`src/rtl/aes_mixcol_seq_if.sv`:
```
// aes_mixcol_seq_if: valid/ready state-word bus around the MixColumns stage.
// The in_inv select exists only when MIXCOL_INV_EN is defined.
interface aes_mixcol_seq_if;
   logic in_valid, in_ready, in_last, out_valid, out_ready;
   logic [127:0] in_data, out_data;
`ifdef MIXCOL_INV_EN
   logic in_inv;
   modport master (output in_valid, in_data, in_last, in_inv, out_ready, input in_ready, out_valid, out_data);
   modport slave (input in_valid, in_data, in_last, in_inv, out_ready, output in_ready, out_valid, out_data);
`else
   modport master (output in_valid, in_data, in_last, out_ready, input in_ready, out_valid, out_data);
   modport slave (input in_valid, in_data, in_last, out_ready, output in_ready, out_valid, out_data);
`endif
endinterface

```
`src/rtl/aes_mixcol_seq.sv`:
```
// aes_mixcol_seq: sequential AES MixColumns, one column per clock, with final-round bypass.
// Defining MIXCOL_INV_EN adds an in_inv select for InvMixColumns.
module aes_mixcol_seq #(
   parameter int COLS = 4
) (
   input logic clk,
   input logic rst,
   aes_mixcol_seq_if.slave bus
);
   localparam int CW = (COLS > 1) ? $clog2(COLS) : 1;
   typedef enum logic [1:0] {IDLE, CALC, DONE} state_t;
   state_t state, nxt;
   logic [127:0] work, od;
   logic [CW-1:0] col;
   logic acc;
   logic [31:0] cur, mix;
`ifdef MIXCOL_INV_EN
   logic inv;
`endif
   function automatic logic [7:0] xt(input logic [7:0] b);
      return {b[6:0], 1'b0} ^ (b[7] ? 8'h1b : 8'h00);
   endfunction
   function automatic logic [7:0] gm(input logic [7:0] b, input logic [3:0] k);
      logic [7:0] x2, x4, x8;
      x2 = xt(b);
      x4 = xt(x2);
      x8 = xt(x4);
      return (k[0] ? b : 8'h00) ^ (k[1] ? x2 : 8'h00) ^ (k[2] ? x4 : 8'h00) ^ (k[3] ? x8 : 8'h00);
   endfunction
   // nibble j of k multiplies byte (i+j)%4 when producing output row i
   function automatic logic [31:0] mixcol(input logic [31:0] c, input logic [15:0] k);
      logic [31:0] r;
      r = '0;
      for (int i = 0; i < 4; i++)
         for (int j = 0; j < 4; j++)
            r[31-8*i -: 8] = r[31-8*i -: 8] ^ gm(c[31-8*((i+j)%4) -: 8], k[15-4*j -: 4]);
      return r;
   endfunction
   assign cur = work[127-32*col -: 32];
`ifdef MIXCOL_INV_EN
   assign mix = inv ? mixcol(cur, 16'hebd9) : mixcol(cur, 16'h2311);
`else
   assign mix = mixcol(cur, 16'h2311);
`endif
   assign bus.in_ready = (state == IDLE);
   assign bus.out_valid = (state == DONE);
   assign bus.out_data = od;
   assign acc = bus.in_valid & (state == IDLE);
   always_ff @(posedge clk or posedge rst)
      if (rst) state <= IDLE;
      else state <= nxt;
   always_comb begin
      nxt = state;
      if (state == IDLE && acc) nxt = bus.in_last ? DONE : CALC;
      if (state == CALC && col == CW'(COLS-1)) nxt = DONE;
      if (state == DONE && bus.out_ready) nxt = IDLE;
   end
   always_ff @(posedge clk or posedge rst)
      if (rst) begin
         work <= '0;
         od <= '0;
         col <= '0;
`ifdef MIXCOL_INV_EN
         inv <= 1'b0;
`endif
      end else if (acc) begin
         work <= bus.in_data;
         col <= '0;
`ifdef MIXCOL_INV_EN
         inv <= bus.in_inv;
`endif
         if (bus.in_last) od <= bus.in_data;
      end else if (state == CALC) begin
         od[127-32*col -: 32] <= mix;
         col <= (col == CW'(COLS-1)) ? '0 : col + 1'b1;
      end
endmodule

```
`src/flat_wrapper.sv`:
```
// flat-port wrapper written by rule: the top's interface ports become plain ports
module aes_mixcol_seq_flat 
#(
   parameter int COLS = 4
)
  (clk, rst, bus_in_valid, bus_in_data, bus_in_last, bus_out_ready, bus_in_ready, bus_out_valid, bus_out_data);
  aes_mixcol_seq_if bus_i ();
  input logic clk;
  input logic rst;
  input wire logic [$bits(bus_i.in_valid)-1:0] bus_in_valid;
  input wire logic [$bits(bus_i.in_data)-1:0] bus_in_data;
  input wire logic [$bits(bus_i.in_last)-1:0] bus_in_last;
  input wire logic [$bits(bus_i.out_ready)-1:0] bus_out_ready;
  output wire logic [$bits(bus_i.in_ready)-1:0] bus_in_ready;
  output wire logic [$bits(bus_i.out_valid)-1:0] bus_out_valid;
  output wire logic [$bits(bus_i.out_data)-1:0] bus_out_data;
  assign bus_i.in_valid = bus_in_valid;
  assign bus_i.in_data = bus_in_data;
  assign bus_i.in_last = bus_in_last;
  assign bus_i.out_ready = bus_out_ready;
  assign bus_in_ready = bus_i.in_ready;
  assign bus_out_valid = bus_i.out_valid;
  assign bus_out_data = bus_i.out_data;
  aes_mixcol_seq #(.COLS(COLS)) u_core (.clk(clk), .rst(rst), .bus(bus_i));
endmodule
```
`config.mk`:
```
export PLATFORM = asap7
export DESIGN_NAME = aes_mixcol_seq_flat
export DESIGN_NICKNAME = d
export VERILOG_FILES = /design/src/rtl/aes_mixcol_seq_if.sv /design/src/rtl/aes_mixcol_seq.sv /design/src/flat_wrapper.sv
export SDC_FILE = /design/constraint.sdc
export NUM_CORES = 1
export LEC_CHECK = 0
export BUFFER_PORTS_ARGS = -buffer_cell BUFx4_ASAP7_75t_R
export CAP_MARGIN = 0
export CORE_MARGIN = 1.5
export CORE_UTILIZATION = 58
export CORNER = BC
export CTS_CLUSTER_DIAMETER = 8
export DETAILED_ROUTE_END_ITERATION = 12
export GPL_TIMING_DRIVEN = 0
export PLACE_DENSITY = 0.83
export SYNTH_ARGS = -nofsm -noshare
export SYNTH_HDL_FRONTEND = slang
export SYNTH_SLANG_ARGS = --single-unit
```
`constraint.sdc`:
```
# times in ps, capacitances in fF
create_clock -name clk -period 760 [get_ports clk]
set_input_delay 152 -clock clk [delete_from_list [all_inputs] [get_ports clk]]
set_output_delay 152 -clock clk [all_outputs]
set_load 10 [all_outputs]
```
# Yosys cells after proc, flatten, opt, wreduce, memory -nomap -nowiden
# Cells that the tools add are included.
# W data, S select, Z words.
[totals]
reg_bits = 260
input_bits = 133
output_inout_bits = 130
wordCells = 57
[classes]
add_sub_neg = 3
eq_ne = 4
n_shift = 3
n_mux = 15
bitwise_logic = 21
reduce_logical = 7
[op_table]
columns = ["op", "count"]
rows = [
  ["$mux W128", 3],
  ["$xor A8 B8 Y8", 20],
  ["$shift A32 B34 Y159 const A", 1],
  ["$shiftx A159 B33 Y32", 1],
  ["$shiftx A32 B34 Y159", 1],
  ["$bwmux W128", 1],
  ["$neg A32 Y34", 1],
  ["$mux W5", 4],
  ["$mux W2", 7],
  ["$sub A7 B7 Y8 const A", 1],
  ["$eq A2 B2 Y1 const B", 2],
  ["$logic_and A1 B1 Y1", 3],
  ["$reduce_bool A3 Y1", 1],
  ["$add A2 B1 Y2 const B", 1],
  ["$eq A2 B1 Y1 const B", 1],
  ["$logic_not A2 Y1", 1],
  ["$ne A2 B2 Y1 const B", 1],
  ["$reduce_and A2 Y1", 1],
  ["$reduce_bool A2 Y1", 1],
  ["$and A1 B1 Y1", 1],
]

# Logic depth before layout (Yosys ltp)
# Gate-level depths: netlist of run 1.
[depth]
ltp_word = 12
mapped_depth = 10
ltp_nobuf = 7

# Worst setup path before layout of run 1
# No wires, ideal clock.
[synth_timing]
path_kind = "input to register"
startpoint = "input bus_in_last"
endpoint = "register u_core.od[68] (netlist: u_core.bus.out_data[68])"
setup_time_ps = 14.9
t_arrival_ps = 282.0
required_time_ps = 745.1
slack_ps = 463.1
cell_stages = 7
path_buffers = 2
cell_sequence = "AND3x1 BUFx2 AO21x1 AND2x2 BUFx2 AND3x1 AO221x2"
[synth_via]
elab_chain_cells = 2
[synth_rtl]
columns = ["item", "line", "source"]
rows = [
  ["from (decl)", "flat_wrapper.sv:12", "input wire logic [$bits(bus_i.in_last)-1:0] bus_in_last;"],
  ["$ne A2 B2 Y1 (no line)", "n/a", ""],
  ["$reduce_and A2 Y1 (no line)", "n/a", ""],
  ["to (signal assigned)", "aes_mixcol_seq.sv:72", "if (bus.in_last) od <= bus.in_data;"],
  ["to (signal, indexed assignment)", "aes_mixcol_seq.sv:74", "od[127-32*col -: 32] <= mix;"],
  ["to (decl)", "aes_mixcol_seq.sv:13", "logic [127:0] work, od;"],
]
# Every way passes these cells.
# A chain may end at the register's enable or synchronous reset.

# Worst setup path in the final report of run 1
[layout_timing]
startpoint = "register u_core.state[1]"
endpoint = "output bus_in_ready"
[layout_via]
elab_chain_cells = 1
[layout_rtl]
columns = ["item", "line", "source"]
rows = [
  ["from (decl)", "aes_mixcol_seq.sv:12", "state_t state, nxt;"],
  ["from (signal assigned)", "aes_mixcol_seq.sv:51", "else state <= nxt;"],
  ["$logic_not A2 Y1", "aes_mixcol_seq.sv:45", "assign bus.in_ready = (state == IDLE);"],
  ["to (decl)", "flat_wrapper.sv:14", "output wire logic [$bits(bus_i.in_ready)-1:0] bus_in_ready;"],
]
# Every way passes these cells.

==> results.txt, run 1 <==
Static timing analysis puts the maximum clock frequency at 2.677 GHz. Counting distinct cell types in the post-synthesis netlist gives 28. The post-synthesis async set-or-reset flop share came out at 1.000. In this run, post-CTS hold repair placed 0 buffers. For the cell area after synthesis, the log shows 206.8 µm².

The critical path goes through BUFx2 > BUFx2 > AND2x2 > BUFx4. Synthesis handed over a netlist of 1370 instances. The count of standard-cell rows was 69; the share of the yosys chip area belonging to registers was 0.4767. The data required time at the worst endpoint was 608 ps. The root buffer cell was BUFx4_ASAP7_75t_R. The worst setup path category was reg2out. Summed over all nets, the half-perimeter wirelength after detailed placement is 4820 µm. For the pin with the worst max-slew slack, the measured transition is 128.8 ps. The data arrival time of the critical path is 221 ps. The clock slew at the register clock pins of the worst setup and hold paths came out at 13 ps.

Via count of the first global-routing pass: 14540. The tools report the setup skew after layout as 7.158 ps. The tools report the length of the first detailed-routing pass in iterations as 4.

The logs give 0 for the post-CTS setup buffer count and 0.5889 for the starting utilization of the core area. The tools report the number of H-tree branching levels as 1. The critical path starts at u_core.state[1]$_DFFE_PP0P_. Aggregate routed wire length: 6375 µm. Across the run, the number of max-cap violations was 0.

The first global-routing pass estimated 9045 µm of wire. Core outline area: 351.1 µm². In this run the most critical hold path is launched from u_core.work[34]$_DFFE_PP0P_. Following the worst setup path forward leads to its endpoint at bus_in_ready.

After clock tree synthesis, the repair step resized 0 gates. Routability-driven placement finished with a final weighted congestion of 0.6154. The count of final max-slew check failures was 0. On the worst path, the slowest cell contributes a delay of 40 ps.

The filler cell count is 1809. The first routing iteration left 569 violations. During placement, the flow inserted port buffers numbering 262. In this run the count of I/O pins placed on the die edge is 263. TritonCTS built the clock tree. Setup repair after global routing left no endpoint under its margin.

Global routing finished with a remaining overflow of 0. After detailed placement, the total cell area comes to 250.5 µm². The floorplan step defined a die boundary enclosing 478.8 µm². The worst setup path is captured at an output port. The smallest clock period supported by the final layout is computed as 373.5 ps. Compared with the post-synthesis result, the final layout area differs by 25.31%.

Fraction of final layout cells with drive strength greater than 1: 0.3918. The tools report the total clock buffers created by CTS as 29. Total via count after detailed routing: 16640. For the worst flop-to-flop path, the logic depth is 8. The net count of the finished layout is 2060. Number of diodes added for antenna fixing: 0.

In this run the worst hold path is classified as reg2reg. The run gives 0 as the final number of hold-violating endpoints. In this run the register-to-register setup slack is 458 ps. The clock latency reported for the late side of the worst-skew pair is 80 ps. Capture point of the worst reg-to-reg path: u_core.bus.out_data[47]$_DFFE_PP0P_. In this run, synthesis produced a sequential element count of 260. The most used flip-flop cell after synthesis is DFFASRHQNx1_ASAP7_75t_R. The die is 21.88 µm tall. Global-route total usage across every layer: 0.1541.

The finished cells cover 259.1 µm². The post-route clock period utilization is 0.4914, and the width of the die is 21.88 µm. The pin count of the biggest net entering global routing is 60. In this design, the critical path's most frequently occurring cell is BUFx2_ASAP7_75t_R. The worst register-to-register path begins at u_core.col[1]$_DFFE_PP0P_. In this run the worst path has a maximum fanout of 10. The clock passes through at most 3 buffers. The nature of the critical path startpoint is a flop.

Dividing the detail-routed via count by the number of cells gives 7.971. Worst slew margin relative to its limit: 0.5973. The slowest stage cell on the critical path was DFFASRHQNx1_ASAP7_75t_R. Setup violations remaining at the end of the flow were counted as 0. After detailed routing, the number of remaining DRC violations is 0. The count of synthesis-stage warnings from yosys was 1. Average cell area after synthesis: 0.1509 µm². The tools report the number of nets with antenna violations after detailed routing as 0. The flow ran to the end, and the final reports show no timing, DRC or antenna violations.

After detailed routing, the average wire length per cell comes to 3.053 µm. For the clock sink count, the log shows 260.
==> placed cells by master (no fill, tap or decap), drive strengths merged <==
cell       Yosys  routed
BUF          103     421
DFFASRHQN    260     260
TIEHI          1     260
INV          195     198
AND3         135     135
OA21         133     133
NAND2        129     129
AO221        128     128
XNOR2         85      85
OR2           64      64
OA211         61      61
NOR2          31      31
XOR2          23      23
OAI21          7       7
AO21           6       6
AND2           4       4
OR3            2       2
AND4           2       2
AOI22          1       1
==> metrics by stage <==
| stage | instances | utilization | hold WS, ps | setup WS, ps | setup TNS (ps) |
|---|---|---|---|---|---|
| CTS | 2088 | 0.7380 | 48.48 | 386.5 | 0 |
| global route | 2088 | 0.7380 | 49.44 | 381.1 | 0 |
| finish | 2088 | 0.7380 | 49.05 | 386.5 | 0 |
| floorplan | 1629 | - | 46.43 | 112.9 | 0 |
| global placement | 2029 | 0.7088 | 47.79 | -41.60 | -5766 |
| detailed placement | 2034 | 0.7135 | 47.89 | 424.3 | 0 |
==> critical path, delay by kind of cell (launching register included) <==
family        cells  cell delay, ps
simple gates      1              23
buf+inv           3              78
flops             1              40
==> cell families (layout without fill, tap and decap cells) <==
group / Yosys count / after routing / share of synthesized area
compound gates: 336 / 336 / 0.1980
xor+xnor: 108 / 108 / 0.08701
buf+inv: 298 / 619 / 0.08045
flops: 260 / 260 / 0.4767
other cells: 1 / 260 / 0.0002115
simple gates: 367 / 367 / 0.1577
==> area by class of cell <==
| type | count | area (µm²) | area share |
|---|---|---|---|
| Buffer | 103 | 8.106 | 0.03129 |
| Clock buffer | 51 | 8.398 | 0.03241 |
| Clock inverter | 3 | 0.2187 | 0.0008440 |
| Inverter | 195 | 8.558 | 0.03303 |
| Multi-Input combinational cell | 811 | 91.53 | 0.3533 |
| Sequential cell | 260 | 98.56 | 0.3804 |
| Tap cell | 138 | 4.024 | 0.01553 |
| Tie cell | 260 | 11.37 | 0.04389 |
| Timing Repair Buffer | 267 | 28.34 | 0.1094 |
==> per-layer routing <==
layer,wire length (µm),vias up,share of wire,track usage
M7,0,-,0,0
M6,6,0,0.00094,0
M5,311,4,0.049,0.04421
M4,1299,311,0.20,0.05635
M3,2966,2085,0.47,0.3048
M2,1791,8829,0.28,0.3542
M1,-,5415,-,-
==> synthesized netlist by cell type, types with 9 or more instances <==
cell type / number / area share
NOR2x1_ASAP7_75t_R: 23 / 0.0097
AO221x1_ASAP7_75t_R: 124 / 0.087
OA211x2_ASAP7_75t_R: 61 / 0.034
XOR2x1_ASAP7_75t_R: 9 / 0.0076
DFFASRHQNx1_ASAP7_75t_R: 260 / 0.48
XOR2x2_ASAP7_75t_R: 14 / 0.011
OR2x2_ASAP7_75t_R: 64 / 0.027
BUFx2_ASAP7_75t_R: 88 / 0.031
NAND2x1_ASAP7_75t_R: 129 / 0.055
XNOR2x2_ASAP7_75t_R: 48 / 0.037
XNOR2x1_ASAP7_75t_R: 37 / 0.031
OA21x2_ASAP7_75t_R: 133 / 0.066
AND3x1_ASAP7_75t_R: 135 / 0.057
BUFx3_ASAP7_75t_R: 9 / 0.0038
INVx1_ASAP7_75t_R: 195 / 0.041
==> flip-flops by register name (all words and copies together) (netlist names) <==
name and flops:
u_core.bus.out_data 128, u_core.state 2, u_core.work 128, u_core.col 2
==> how the worst min path moves through the flow <==
| stage | to | slack (ps) | cells after the start |
|---|---|---|---|
| finish | u_core.work[34]$_DFFE_PP0P_ | 49 | 2 |
| global placement | u_core.work[75]$_DFFE_PP0P_ | 48 | 2 |
| CTS | u_core.work[73]$_DFFE_PP0P_ | 48 | 2 |
| detailed placement | u_core.work[73]$_DFFE_PP0P_ | 48 | 2 |
| global route | u_core.work[34]$_DFFE_PP0P_ | 49 | 2 |
| floorplan | u_core.work[73]$_DFFE_PP0P_ | 46 | 2 |
Power of run 1 is not shown: default switching activity piles up to over one toggle a cycle in this logic, so the estimate is an artifact.
==> inputs of run 2 (changes only) <==
--- a/config.mk
+++ b/config.mk
@@ -8,12 +8,12 @@
 export BUFFER_PORTS_ARGS = -buffer_cell BUFx4_ASAP7_75t_R
 export CAP_MARGIN = 0
 export CORE_MARGIN = 1.5
-export CORE_UTILIZATION = 58
+export CORE_UTILIZATION = 52
 export CORNER = BC
 export CTS_CLUSTER_DIAMETER = 8
 export DETAILED_ROUTE_END_ITERATION = 12
 export GPL_TIMING_DRIVEN = 0
-export PLACE_DENSITY = 0.83
+export PLACE_DENSITY = 0.79
 export SYNTH_ARGS = -nofsm -noshare
 export SYNTH_HDL_FRONTEND = slang
 export SYNTH_SLANG_ARGS = --single-unit
==> constraint.sdc (replaced) <==
# times in ps, capacitances in fF
create_clock -name clk -period 310 [get_ports clk]
set_input_delay 62 -clock clk [delete_from_list [all_inputs] [get_ports clk]]
set_output_delay 62 -clock clk [all_outputs]
set_load 10 [all_outputs]
==> run 2 against run 1 <==
  * Sequential share of layout area is 0.33 points higher
  * Setup slack worse by 380 ps
  * Die area is 9.9% higher
  * Global-route usage is 0.97 points lower
  * Utilization is 8.4 points lower
  * Largest cell class unchanged
==> results.txt, run 2 (synthesis gave the netlist of run 1 again) <==
The fraction of final layout cells with drive strength greater than 1 is 0.3890. Setup violations remaining at the end of the flow were counted as 0. The run gives 0 as the post-CTS setup buffer count.

The number of maximum-capacitance violations is 0. The tools report the maximum buffer depth of the clock tree as 3. STA classifies the critical path startpoint as a flop.

Number of buffer cells added on primary ports: 262. Path class of the lowest-slack min-delay path: in2reg. The top cell types in the final layout, fill and taps aside, are 265 x BUFx4_ASAP7_75t_R, 260 x DFFASRHQNx1_ASAP7_75t_R, 260 x TIEHIx1_ASAP7_75t_R.

Dominant delay contributor by cell family on the critical path: XOR/XNOR gates. The run gives 263 as the I/O pin count. The net count of the finished layout is 2058. The run gives 0.1444 as the global-route total usage across every layer. For the multi-input logic area, the log shows 91.53 µm². The tree built by TritonCTS fans out to 260 sinks. Row generation in the floorplan step produced 73 rows. In the final layout, flip-flops and latches occupy 98.56 µm².

The delay of the slowest cell on the worst path was 45 ps. Entering global routing, the biggest net connects 92 pins. The post-detailed-route via-to-cell ratio works out to 7.968. The logs give 78 ps for the clock latency reported for the late side of the worst-skew pair and 609 for the violation count after the first detailed-route iteration. The total via count after detailed routing is 16630, and the largest driver fanout on the critical path is 10. The slowest stage of the critical path is the DFFASRHQNx1_ASAP7_75t_R cell. Time the final worst path needs with I/O delays and setup: 301.3 ps. Setup repair after global routing left no endpoint under its margin. The final layout contains routed wiring with a total length of 6529 µm.

TritonCTS built the clock tree. For this run, the detailed router's first-pass iteration total came to 6. The data required time at the worst endpoint was 370 ps; the actual slew at the worst max-slew pin was 224.6 ps.

The run finished with clean final reports. Measured along the y axis, the die boundary spans 22.94 µm. Relative to the synthesized area, the layout overhead comes to 24.22%. Via count of the first global-routing pass: 14440.

The root buffer cell was BUFx4_ASAP7_75t_R. After clock tree synthesis, the clock-pin slew on the worst setup and hold paths is 13 ps. The tools report the number of H-tree branching levels as 1. The tools report the count of final max-slew check failures as 0. The starting utilization of the core area is 0.5265. The logs give 3.703 ps for the worst hold margin and 3.319 GHz for the fmax. Routability-driven placement finished with a final weighted congestion of 0.6412. The die covers 526.2 µm².

The post-detailed-placement half-perimeter wirelength was 4917 µm; the average wire per standard cell was 3.128 µm. The number of remaining DRC errors was 0. The total clock buffers created by CTS was 29. In this run the remaining antenna-violating nets after routing total 0. Traced cell by cell, the critical path runs through INVx1 > BUFx2 > OA211x2 > NOR2x1 > XOR2x2 > XOR2x1 > XNOR2x2 > AO221x1.

STA classifies the critical path endpoint as a flop. The floorplan step defined a core boundary enclosing 392.7 µm². The total congestion overflow after global routing is 0, and the setup TNS is 0 ps. The first global-routing pass estimated 9276 µm of wire.

The worst setup path category is reg2reg. The number of placed instances, taps included, is 2039. The logs give 0.2981 for the worst slew margin relative to its limit and 2087 for the final standard cell count with taps included and fillers excluded. The logs give 361 ps for the data arrival time of the critical path and 2088 for the filler cell count. Leading cell type in the layout, fill and taps excluded: BUFx4_ASAP7_75t_R. The number of diodes added for antenna fixing is 0, and the width of the die is 22.94 µm. The number of buffers and inverters on the critical path is 2. The final number of hold-violating endpoints was 0; the post-route clock period utilization was 0.9719. Across the routed clock network, the largest skew measured is 6.693 ps.
-- run 2: cell count changes in the layout (fill, tap and decap cells not counted), sizes merged --
| cell | delta |
|---|---|
| BUF | -6 |
| INV | -3 |
-- run 2: worst register-to-register path, stage delays in order, from the launching register on --
cell,delay [ps]
DFFASRHQNx1_ASAP7_75t_R,45
INVx1_ASAP7_75t_R,30
BUFx2_ASAP7_75t_R,38
OA211x2_ASAP7_75t_R,41
NOR2x1_ASAP7_75t_R,22
XOR2x2_ASAP7_75t_R,41
XOR2x1_ASAP7_75t_R,18
XNOR2x2_ASAP7_75t_R,27
AO221x1_ASAP7_75t_R,21
-- run 2: what timing repair did --
action	in CTS	in global routing
endpoints found under the hold margin	1	0
hold buffers	1	0
gates resized for setup	0	0
-- run 2: area by class of cell --
cell class | instances | share of cell area
sequential | 260 | 0.3837
multi-input combinational | 811 | 0.3564
timing repair buffer | 265 | 0.1069
tie | 260 | 0.04428
inverter | 195 | 0.03343
buffer | 103 | 0.03156
clock buffer | 47 | 0.02719
tap | 146 | 0.01657
-- run 2: path summary, 6_finish.rpt --
kind                                                  start                                  end  slack, ps  cells after the start
worst max-delay path              u_core.col[1]$_DFFE_PP0P_  u_core.bus.out_data[47]$_DFFE_PP0P_          9                      8
worst min-delay path                        bus_in_data[41]          u_core.work[41]$_DFFE_PP0P_          4                      2
worst max register to register    u_core.col[1]$_DFFE_PP0P_  u_core.bus.out_data[47]$_DFFE_PP0P_          9                      8
worst min register to register  u_core.work[75]$_DFFE_PP0P_          u_core.work[75]$_DFFE_PP0P_         49                      2
max in group asynchronous                               rst   u_core.bus.out_data[0]$_DFFE_PP0P_        158                      3
min in group asynchronous                               rst  u_core.bus.out_data[47]$_DFFE_PP0P_         15                      2
-- run 2: per-layer routing --
| metal | vias to the layer above | track usage | wire length [µm] |
|---|---|---|---|
| M1 | 5393 | - | - |
| M2 | 8991 | 0.3272 | 1894 |
| M3 | 1959 | 0.2938 | 3132 |
| M4 | 283 | 0.05347 | 1241 |
| M5 | 4 | 0.03327 | 256 |
| M6 | 0 | 0 | 5 |
| M7 | - | 0 | 0 |
-- run 2: through the flow --
step	instance area (µm²)	worst slack [ps]	utilization
after floorplan	218.1	4.652	-
after global placement	249.1	-102.0	0.6343
after detailed placement	249.8	21.78	0.6360
after CTS	256.9	15.91	0.6540
after global routing	256.9	6.299	0.6540
final	256.9	8.708	0.6540
Power of run 2 is left out for the same reason.
==> inputs of run 3 (changes only) <==
--- a/config.mk
+++ b/config.mk
@@ -5,15 +5,16 @@
 export SDC_FILE = /design/constraint.sdc
 export NUM_CORES = 1
 export LEC_CHECK = 0
+export ABC_AREA = 1
 export BUFFER_PORTS_ARGS = -buffer_cell BUFx4_ASAP7_75t_R
 export CAP_MARGIN = 0
 export CORE_MARGIN = 1.5
-export CORE_UTILIZATION = 52
+export CORE_UTILIZATION = 54
 export CORNER = BC
 export CTS_CLUSTER_DIAMETER = 8
 export DETAILED_ROUTE_END_ITERATION = 12
 export GPL_TIMING_DRIVEN = 0
-export PLACE_DENSITY = 0.79
+export PLACE_DENSITY = 0.8
 export SYNTH_ARGS = -nofsm -noshare
 export SYNTH_HDL_FRONTEND = slang
 export SYNTH_SLANG_ARGS = --single-unit
==> run 3 against run 2 <==
  * Sequential cell count did not move
  * Maximum frequency rose by 2.3%
  * Routed wire length rose by 19%
  * Non-clock buffer count rose by 3
  * Synthesized cell count rose by 44%
  * Area after synthesis rose by 25%
  * Worst hold slack improved by 3.4 ps
  * Clock-buffer cell count fell by 24
  * Critical path depth rose by 4
  * Setup slack improved by 6.8 ps
==> results.txt, run 3 <==
For this run, the detailed router's first-pass iteration total came to 4. The logs give 0 for the final number of hold-violating endpoints and 30 for the count of unique library cells instantiated by Yosys. Relative to the synthesized area, the layout overhead comes to 20.99%. The signal on the critical path passes through BUFx6f > INVx5 > BUFx12f > BUFx12f > NOR2x1 > AOI22x1 > NAND2x1 > XOR2x2 > NAND2x1 > AOI21x1 > OAI21x1 > AOI21x1.

The delay of the slowest cell on the worst path is 42 ps. The logs give 471.2 µm² for the core outline area and 0.3276 for the worst slew margin relative to its limit. The last weighted congestion value of the routability-driven placer came out at 0.6607.

The average cell area after synthesis was 0.1307 µm². The tools report the starting utilization of the core area as 0.5465. Of all nets on the critical path, the largest fanout is 10. The slowest stage cell on the critical path is DFFASRHQNx1_ASAP7_75t_R. The worst setup path category was reg2reg.

By count the netlist is led by 415 x NOR2x1_ASAP7_75t_R, 313 x INVx1_ASAP7_75t_R, 260 x DFFASRHQNx1_ASAP7_75t_R. The fraction of final layout cells with drive strength greater than 1 is 0.2604. Synthesis produced 1971 cells.

The run gives 15.52 ps as the setup slack after layout. The setup skew after layout is 9.252 ps. The actual slew at the worst max-slew pin was 215.2 ps; the data required time at the worst endpoint was 365 ps. The post-detailed-route via-to-cell ratio was 7.485. The count of standard-cell rows was 80.

The run gives 7788 µm as the aggregate routed wire length. The worst setup path is captured at a flop. The run finished with clean final reports. The most common cell in the synthesized netlist is NOR2x1_ASAP7_75t_R. TritonCTS built the clock tree. Detailed routing placed a total of 1251 µm of wire on M4. Post-CTS repair changed the size of 0 cells. The most used flip-flop cell after synthesis is DFFASRHQNx1_ASAP7_75t_R. For the count of final max-slew check failures, the log shows 0. 0 antenna diodes ended up in the layout. Timing would allow up to 3.396 GHz. The setup TNS is 0 ps, and the share of the synthesized area in the top cell type is 0.3827. For this run, the post-layout net count is 2650. After detailed routing, the number of remaining DRC violations is 0.

The first global-routing pass estimated 11180 µm of wire. Area of the die: 616.9 µm². The worst register-to-register path ends at u_core.bus.out_data[70]$_DFFE_PP0P_. Measured in cells, the most critical reg-to-reg path has a length of 12. The global-route total usage across every layer came out at 0.1488. The HPWL after detailed placement is 6090 µm. For the number of nets with antenna violations after detailed routing, the log shows 0. Setup slack on the worst reg-to-reg path comes out at 16 ps.

After global routing the overflow that remains totals 0. Across all layers, the routed design uses 20140 vias. The path class of the tightest hold or removal check is in2async. Number of H-tree branching levels: 1.

The time the final worst path needs with I/O delays and setup is 294.5 ps, and the filler cell count is 2465. Setup violations remaining at the end of the flow were counted as 0. The overall die height is 24.84 µm, and the total clock buffers created by CTS is 20. In the final routing, the length of wire on M2 measures 2412 µm. The cell area that synthesis handed to floorplanning was 257.5 µm². The clock latency reported for the late side of the worst-skew pair was 73 ps. In this run the horizontal extent of the chip is 24.84 µm.

The via count of the first global-routing pass is 18040, and the maximum buffer depth of the clock tree is 3. The clock slew at the register clock pins of the worst setup and hold paths was 13 ps. STA classifies the critical path startpoint as a flop. The logs give 1 for the count of synthesis-stage warnings from yosys and 3841 µm for the sum of M3 wire segment lengths after detailed routing.

The post-route clock period utilization is 0.9499, and the share of the yosys chip area belonging to registers is 0.3827. Data on the critical path arrives at its endpoint at 349 ps. DFFASRHQNx1_ASAP7_75t_R takes more of the synthesized area than any other cell. Max-cap violations in this run came to 0. The post-synthesis async set-or-reset flop share works out to 1.000. The clock sink count is 260.

Ranked by total cell area, the synthesized netlist is headed by DFFASRHQNx1_ASAP7_75t_R 38%, NOR2x1_ASAP7_75t_R 14%, AOI21x1_ASAP7_75t_R 7.8%. The top cell types in the final layout, fill and taps aside, are 415 x NOR2x1_ASAP7_75t_R, 312 x INVx1_ASAP7_75t_R, 261 x BUFx4_ASAP7_75t_R. The final standard cell count with taps included and fillers excluded was 2691.

Port buffering added 261 buffers. The first routing iteration left 385 violations. Pin placement for this block handled 263 I/O pins. The logs give 85 for the pin count of the biggest net entering global routing and 2654 for the number of cells in the design after placement. The root buffer cell is BUFx8_ASAP7_75t_R.

The synthesized design contains 260 register bits. The beginning of the worst register-to-register path was u_core.col[0]$_DFFE_PP0P_. Setup repair after global routing left no endpoint under its margin.

The average wire per standard cell is 2.894 µm. The setup slack at placement is 30.44 ps. Leaving out fill and tap cells, the most frequent cell in the layout is NOR2x1_ASAP7_75t_R.
==> run 3: changes by cell type after synthesis, sizes merged, moves of 27 or more <==
cell | previous run | this run
OA21 | 133 | 99
OAI21 | 7 | 163
AND3 | 135 | 37
OA211 | 61 | 0
AO221 | 128 | 0
XNOR2 | 85 | 20
AO21 | 6 | 133
INV | 195 | 322
NOR2 | 31 | 424
XOR2 | 23 | 75
OR2 | 64 | 1
AOI21 | 0 | 172
NAND3 | 0 | 27
==> run 3: logic make-up after synthesis <==
logic type | after synthesis | share of synthesized area
and+or+nand+nor | 613 | 0.2253
AOI/OAI and AO/OA | 574 | 0.2401
buffers and inverters | 428 | 0.09256
DFF | 260 | 0.3827
xor gates and xnor gates | 95 | 0.05916
other | 1 | 0.0001698
==> run 3: area by class of cell <==
class / instances / area, µm² / area share
multi-input combinational: 1282 / 135.1 / 0.4336
sequential: 260 / 98.56 / 0.3163
timing repair buffer: 265 / 27.67 / 0.08881
inverter: 322 / 14.33 / 0.04599
tie: 260 / 11.37 / 0.03650
buffer: 106 / 9.564 / 0.03069
clock buffer: 23 / 6.546 / 0.02101
tap: 160 / 4.666 / 0.01497
clock inverter: 13 / 3.791 / 0.01217
==> run 3: what timing repair did <==
| action | in CTS | in global routing |
|---|---|---|
| hold buffers | 1 | 0 |
| hold endpoints to repair | 1 | 0 |
| setup buffers | 0 | 0 |
==> run 3: per-stage QoR <==
stage | hold WS, ps | area (µm²) | util
after floorplan | 45.91 | 268.9 | -
after global placement | 47.52 | 300.2 | 0.6370
after detailed placement | 47.51 | 301.2 | 0.6392
after CTS | 5.176 | 311.6 | 0.6613
after global routing | 4.148 | 311.6 | 0.6613
final | 7.150 | 311.6 | 0.6613
==> run 3: how the worst max path moves through the flow <==
stage                                           start                                  end  slack, ps  cells after the start
after global placement                            rst  u_core.bus.out_data[62]$_DFFE_PP0P_       -109                      2
final                       u_core.col[0]$_DFFE_PP0P_  u_core.bus.out_data[70]$_DFFE_PP0P_         16                     12
after detailed placement    u_core.col[0]$_DFFE_PP0P_  u_core.bus.out_data[38]$_DFFE_PP0P_         30                     12
after floorplan                                   rst   u_core.bus.out_data[0]$_DFFE_PP0P_          5                      1
after CTS                 u_core.state[1]$_DFFE_PP0P_                         bus_in_ready         20                      4
after global routing      u_core.state[1]$_DFFE_PP0P_                         bus_in_ready         13                      4
==> run 3: critical path: cells and delay by family, from the launching register on <==
family / cells / cell delay (ps)
xor+xnor: 1 / 39
flops: 1 / 42
compound gates: 4 / 59
buf+inv: 4 / 59
simple gates: 3 / 57
==> run 3: layer usage <==
metal  track usage  up-vias
M4         0.04618      253
M5         0.03100        2
M6               0        0
M7               0        -
M3          0.3132     1945
M2          0.3355    10970
M1               -     6976
Power of run 3 is left out for the same reason.
